**src/rtl/alu_operand_fetch.sv**
```systemverilog
// Operand-fetch/issue stage feeding the 32-bit ALU: register file, RAW scoreboard,
// registered valid/ready output. Optional carry flag enabled by STATUS_CARRY_EN.
module alu_operand_fetch #(
  parameter int DW   = 32,
  parameter int AW   = 4,
  parameter int IMMW = 16
) (
  input  logic            clk,
  input  logic            rst,
  input  logic            in_valid,
  output logic            in_ready,
  input  logic [3:0]      in_op,
  input  logic [AW-1:0]   in_rs1,
  input  logic [AW-1:0]   in_rs2,
  input  logic [AW-1:0]   in_rd,
  input  logic            in_use_imm,
  input  logic [IMMW-1:0] in_imm,
  input  logic            in_use_carry,
  output logic            out_valid,
  input  logic            out_ready,
  output logic [DW-1:0]   out_a,
  output logic [DW-1:0]   out_b,
  output logic            out_c_in,
  output logic [3:0]      out_select,
  output logic [AW-1:0]   out_rd,
  input  logic            wb_en,
  input  logic [AW-1:0]   wb_addr,
  input  logic [DW-1:0]   wb_data,
  input  logic [3:0]      wb_status
);

  localparam int NREGS = 2**AW;

  logic [DW-1:0]    regs_q [NREGS];
  logic [DW-1:0]    regs_d [NREGS];
  logic [NREGS-1:0] pending_q, pending_d;

  logic            out_valid_q, out_valid_d;
  logic [DW-1:0]   out_a_q, out_a_d;
  logic [DW-1:0]   out_b_q, out_b_d;
  logic            out_c_in_q, out_c_in_d;
  logic [3:0]      out_select_q, out_select_d;
  logic [AW-1:0]   out_rd_q, out_rd_d;

  logic            wb_live;
  logic            wb_hit1, wb_hit2;
  logic            rs1_hz, rs2_hz, hz;
  logic            ready_int, accept;
  logic [DW-1:0]   rs1_data, rs2_data, imm_ext, b_data;
  logic            c_in_next;

  assign wb_live = wb_en && (wb_addr != '0);
  assign wb_hit1 = wb_en && (wb_addr == in_rs1);
  assign wb_hit2 = wb_en && (wb_addr == in_rs2);

  // A same-cycle writeback to a pending source resolves the hazard via the bypass.
  assign rs1_hz    = pending_q[in_rs1] && !wb_hit1;
  assign rs2_hz    = !in_use_imm && pending_q[in_rs2] && !wb_hit2;
  assign hz        = in_valid && (rs1_hz || rs2_hz);
  assign ready_int = !rst && (!out_valid_q || out_ready) && !hz;
  assign accept    = in_valid && ready_int;
  assign in_ready  = ready_int;

  always_comb begin
    rs1_data = '0;
    if (in_rs1 != '0) begin
      if (wb_hit1) rs1_data = wb_data;
      else         rs1_data = regs_q[in_rs1];
    end
    rs2_data = '0;
    if (in_rs2 != '0) begin
      if (wb_hit2) rs2_data = wb_data;
      else         rs2_data = regs_q[in_rs2];
    end
    imm_ext = {{(DW-IMMW){in_imm[IMMW-1]}}, in_imm};
    b_data  = in_use_imm ? imm_ext : rs2_data;
  end

`ifdef STATUS_CARRY_EN
  logic carry_q, carry_d, carry_cur;
  logic unused_status;

  assign unused_status = ^wb_status[2:0];

  always_comb begin
    carry_cur = wb_en ? wb_status[3] : carry_q;
    carry_d   = carry_cur;
    c_in_next = in_use_carry && carry_cur;
  end

  always_ff @(posedge clk) begin
    if (rst) carry_q <= 1'b0;
    else     carry_q <= carry_d;
  end
`else
  logic unused_carry;

  assign unused_carry = ^{wb_status, in_use_carry};
  assign c_in_next    = 1'b0;
`endif

  always_comb begin
    regs_d = regs_q;
    if (wb_live) regs_d[wb_addr] = wb_data;
  end

  // Issue-time set is applied after writeback clear so the new pending mark wins.
  always_comb begin
    pending_d = pending_q;
    if (wb_live) pending_d[wb_addr] = 1'b0;
    if (accept && (in_rd != '0)) pending_d[in_rd] = 1'b1;
    pending_d[0] = 1'b0;
  end

  always_comb begin
    out_valid_d  = out_valid_q;
    out_a_d      = out_a_q;
    out_b_d      = out_b_q;
    out_c_in_d   = out_c_in_q;
    out_select_d = out_select_q;
    out_rd_d     = out_rd_q;
    if (accept) begin
      out_valid_d  = 1'b1;
      out_a_d      = rs1_data;
      out_b_d      = b_data;
      out_c_in_d   = c_in_next;
      out_select_d = in_op;
      out_rd_d     = in_rd;
    end else if (out_ready) begin
      out_valid_d = 1'b0;
    end
  end

  always_ff @(posedge clk) begin
    if (rst) begin
      for (int i = 0; i < NREGS; i++) regs_q[i] <= '0;
      pending_q    <= '0;
      out_valid_q  <= 1'b0;
      out_a_q      <= '0;
      out_b_q      <= '0;
      out_c_in_q   <= 1'b0;
      out_select_q <= '0;
      out_rd_q     <= '0;
    end else begin
      regs_q       <= regs_d;
      pending_q    <= pending_d;
      out_valid_q  <= out_valid_d;
      out_a_q      <= out_a_d;
      out_b_q      <= out_b_d;
      out_c_in_q   <= out_c_in_d;
      out_select_q <= out_select_d;
      out_rd_q     <= out_rd_d;
    end
  end

  assign out_valid  = out_valid_q;
  assign out_a      = out_a_q;
  assign out_b      = out_b_q;
  assign out_c_in   = out_c_in_q;
  assign out_select = out_select_q;
  assign out_rd     = out_rd_q;

endmodule
```
**config.mk**
```make
export PLATFORM = asap7
export DESIGN_NAME = alu_operand_fetch
export DESIGN_NICKNAME = d
export VERILOG_FILES = /design/src/rtl/alu_operand_fetch.sv
export SDC_FILE = /design/constraint.sdc
export NUM_CORES = 2
export LEC_CHECK = 0
export BUFFER_PORTS_ARGS = -buffer_cell BUFx3_ASAP7_75t_R
export CAP_MARGIN = 5
export CORE_AREA = 2 2 45.4 45.6
export CORNER = BC
export CTS_BUF_LIST = BUFx8_ASAP7_75t_R BUFx16f_ASAP7_75t_R
export DETAILED_ROUTE_END_ITERATION = 10
export DIE_AREA = 0 0 47.4 47.6
export MAX_ROUTING_LAYER = M5
export PLACE_DENSITY = 0.48
export SYNTH_ARGS = -nofsm -noshare
export SYNTH_HDL_FRONTEND = slang
export SYNTH_SLANG_ARGS = --single-unit
```
**constraint.sdc**
```tcl
# times in ps, capacitances in fF
create_clock -name clk -period 220 [get_ports clk]
set_clock_uncertainty 20 [all_clocks]
set_input_delay 11 -clock clk [delete_from_list [all_inputs] [get_ports clk]]
set_output_delay 11 -clock clk [all_outputs]
set_load 2 [all_outputs]
```
==> impl_metrics.ini <==
[worst_setup_path]
max_stage_delay_ps = 47
cp-end-kind = primary output
slowest_stage = DFFHQNx1
start_kind = flip-flop
cp_max_fo = 3
critical_path_class = reg -> out
crit_required_ps = 189
cp_cell_sequence = NAND2x1 -> OA211x2 -> OR3x1 -> AO32x1 -> BUFx3 -> AOI22x1 -> OA211x2 -> BUFx6f
cpMostUsedCell = OA211x2
r2r_cells = 9
cp.arrival_ps = 260

[sta]
max_freq_mhz = 3440
finalSetupViolations = 89
period_share_pct = 132
grt_setup_unrepaired = yes
worstMarginPinSlew_ps = 180
hold_viol = 0
drv_slew = 0
max_slew_margin_pct = 43.7
final.setup.worst_slack_ps = -70.6
post-route-min-period_ps = 291
finalSetupTns_ps = -3899

[grt]
grt_overflow = 0
grt_max_degree = 92
grt_pass1_wl_mm = 25.0
grt_use_total_pct = 11.8
grt_pass1_vias = 35500

[place]
dp_hpwl_mm = 12.3
portBuffers = 147
place_area_um2 = 530
place_congestion = 0.652
dp_slack_ps = -50.3

[synthesis]
synth.largest_area_cell = DFFHQNx1
syn_inst = 4012
synthXorXnorAreaFrac_pct = 0.165
synthesis.area_um2 = 486
ys_warn_count = 1
synth_cell_types = 36
synth-main-ff-cell = DFFHQNx1
ys_ff_latch = 568
synth-compound-area-share_pct = 35.5
synth_seq_area_share_pct = 34.1
synth_nets = 4091
syn_avg_cell_area_um2 = 0.121
synth-adder-area-share_pct = 0
synthTopCellsByArea = DFFHQNx1, OA211x2, NAND2x1
synthArstFlopShare_pct = 0
synth_comb_area_leader = compound AO/OA/AOI/OAI gates
ys_top_cells_by_count = OA211x2, NAND2x1, DFFHQNx1, BUFx2, INVx1
synth_top_area_share_pct = 34.1
synthSimpleGateAreaFrac_pct = 20.1
synth.most_common_cell = OA211x2

[floorplanning]
core_area_um2 = 1870
pin_count = 154
die_h_um = 47.6
initial_core_util_pct = 26.0
die_area_um2 = 2260
fp-row-count = 160
dieWidth_um = 47.4

[cells_and_area]
antenna_cells = 0
fin_nets = 4637
area.growth.synth_to_final_pct = 17.6
final_util_pct = 30.6
layout-drive-gt1-share_pct = 49.1
fin_area_um2 = 572

[route]
drt_iter0_markers = 1288
wirelength_m2_mm = 7.50
first_pass_iters = 4
drc = 0
wire_per_inst_um = 3.63
drt_wl_total_mm = 18.1
via_count = 42600
ant_nets = 0
viasPerCell = 8.55
wl_m4_mm = 1.69
wl_m3_mm = 8.59

[run_status]
status = complete, but fails checks
violations = negative setup slack

[hold_path]
whs_path_depth = 6
hp-class = in -> reg

[cts]
cts_root_buf = BUFx16f
cts.sinks = 568
cts_made_buffers = 31
h-tree-depth = 1
tritoncts = built
cts_max_path_buffers = 3
path_clk_slew_ps = 20
clock_latency_ps = 71

[power_and_ir_drop]
p_per_area_nw_per_um2 = 16200
ir_drop_uv = 12100
leakage_nw = 412

[job]
drv_cap = 0
## power breakdown
part,total (mW),switching (mW),internal (mW)
combinational,2.11,1.04,1.07
sequential,4.19,0.117,4.07
clock,2.99,1.54,1.45
## final timing paths
kind | endpoint | slack (ps) | from
worst max register to register | out_b[20]$_SDFFE_PP0P_ | -56 | pending_q[13]$_SDFF_PP0_
worst min register to register | out_b[25]$_SDFFE_PP0P_ | 15 | out_b[25]$_SDFFE_PP0P_
worst max-delay path | in_ready | -71 | pending_q[13]$_SDFF_PP0_
worst min-delay path | regs_q[215]$_SDFFE_PP0P_ | 7 | wb_data[23]
## per-stage QoR
stage,std cells,total power [mW],hold slack (ps)
CTS,4985,9.30,0.0449
global placement,4593,6.23,12.8
detailed placement,4593,6.23,12.9
finish,4983,9.29,7.08
global route,4983,9.48,4.52
floorplan,4012,5.65,-5.75
## flip-flops by register name (all words and copies together) (netlist names)
register,cells
out_b,32
out_a,32
pending_q,15
out_valid,1
out_rd,4
regs_q,480
out_select,4
## cell usage in the layout, fill, tap and decap left out, types with 58 or more instances in the layout
cell type  netlist  routed
AO221x1         59      58
OA21x2         146     146
DFFHQNx1       568     568
OR3x1          136     134
INVx1          342     340
BUFx2          401     317
NAND2x1        726     702
AO21x1         286     286
BUFx3           26     452
BUFx6f           7     159
AND2x2         108     108
OAI21x1         75      75
OA211x2        890     890
## final cells by class
type / instances / area (µm²)
clock buffer: 34 / 10.8
clock inverter: 23 / 1.91
fill: 8563 / 1300
inverter: 344 / 15.2
multi-input combinational: 2657 / 273
sequential: 568 / 166
tap: 401 / 11.7
tie: 1 / 0.0437
timing repair buffer: 955 / 93.2
## routing by layer
layer / vias up / global-route usage [%] / share of wire (%)
M1: 15200 / - / -
M2: 24600 / 22.6 / 41
M3: 2588 / 18.4 / 47
M4: 169 / 1.92 / 9.3
M5: 0 / 1.08 / 1.7
M6: 0 / - / 0
M7: - / - / 0
## cell families after synthesis
| logic type | Yosys count |
|---|---|
| buffers and inverters | 786 |
| XOR/XNOR | 5 |
| AO/OA/AOI/OAI | 1538 |
| other | 1 |
| flip-flops | 568 |
| AND/OR/NAND/NOR | 1114 |
## critical path, delay by kind of cell (launching register included)
family	cells	cell delay [ps]
buffers and inverters	2	28
AND/OR/NAND/NOR	2	28
AO/OA/AOI/OAI	4	86
flip-flops	1	47
## repair_timing
item | 4_1_cts | 5_1_grt
hold buffers | 317 | 0
setup buffers | 8 | 4
setup endpoints to repair | 89 | 89
gates cloned | 10 | 0
endpoints found under the hold margin | 568 | 0
resized for setup | 73 | 11
pin swaps | 41 | 21
No activity file was read; power rests on OpenSTA's default activity.
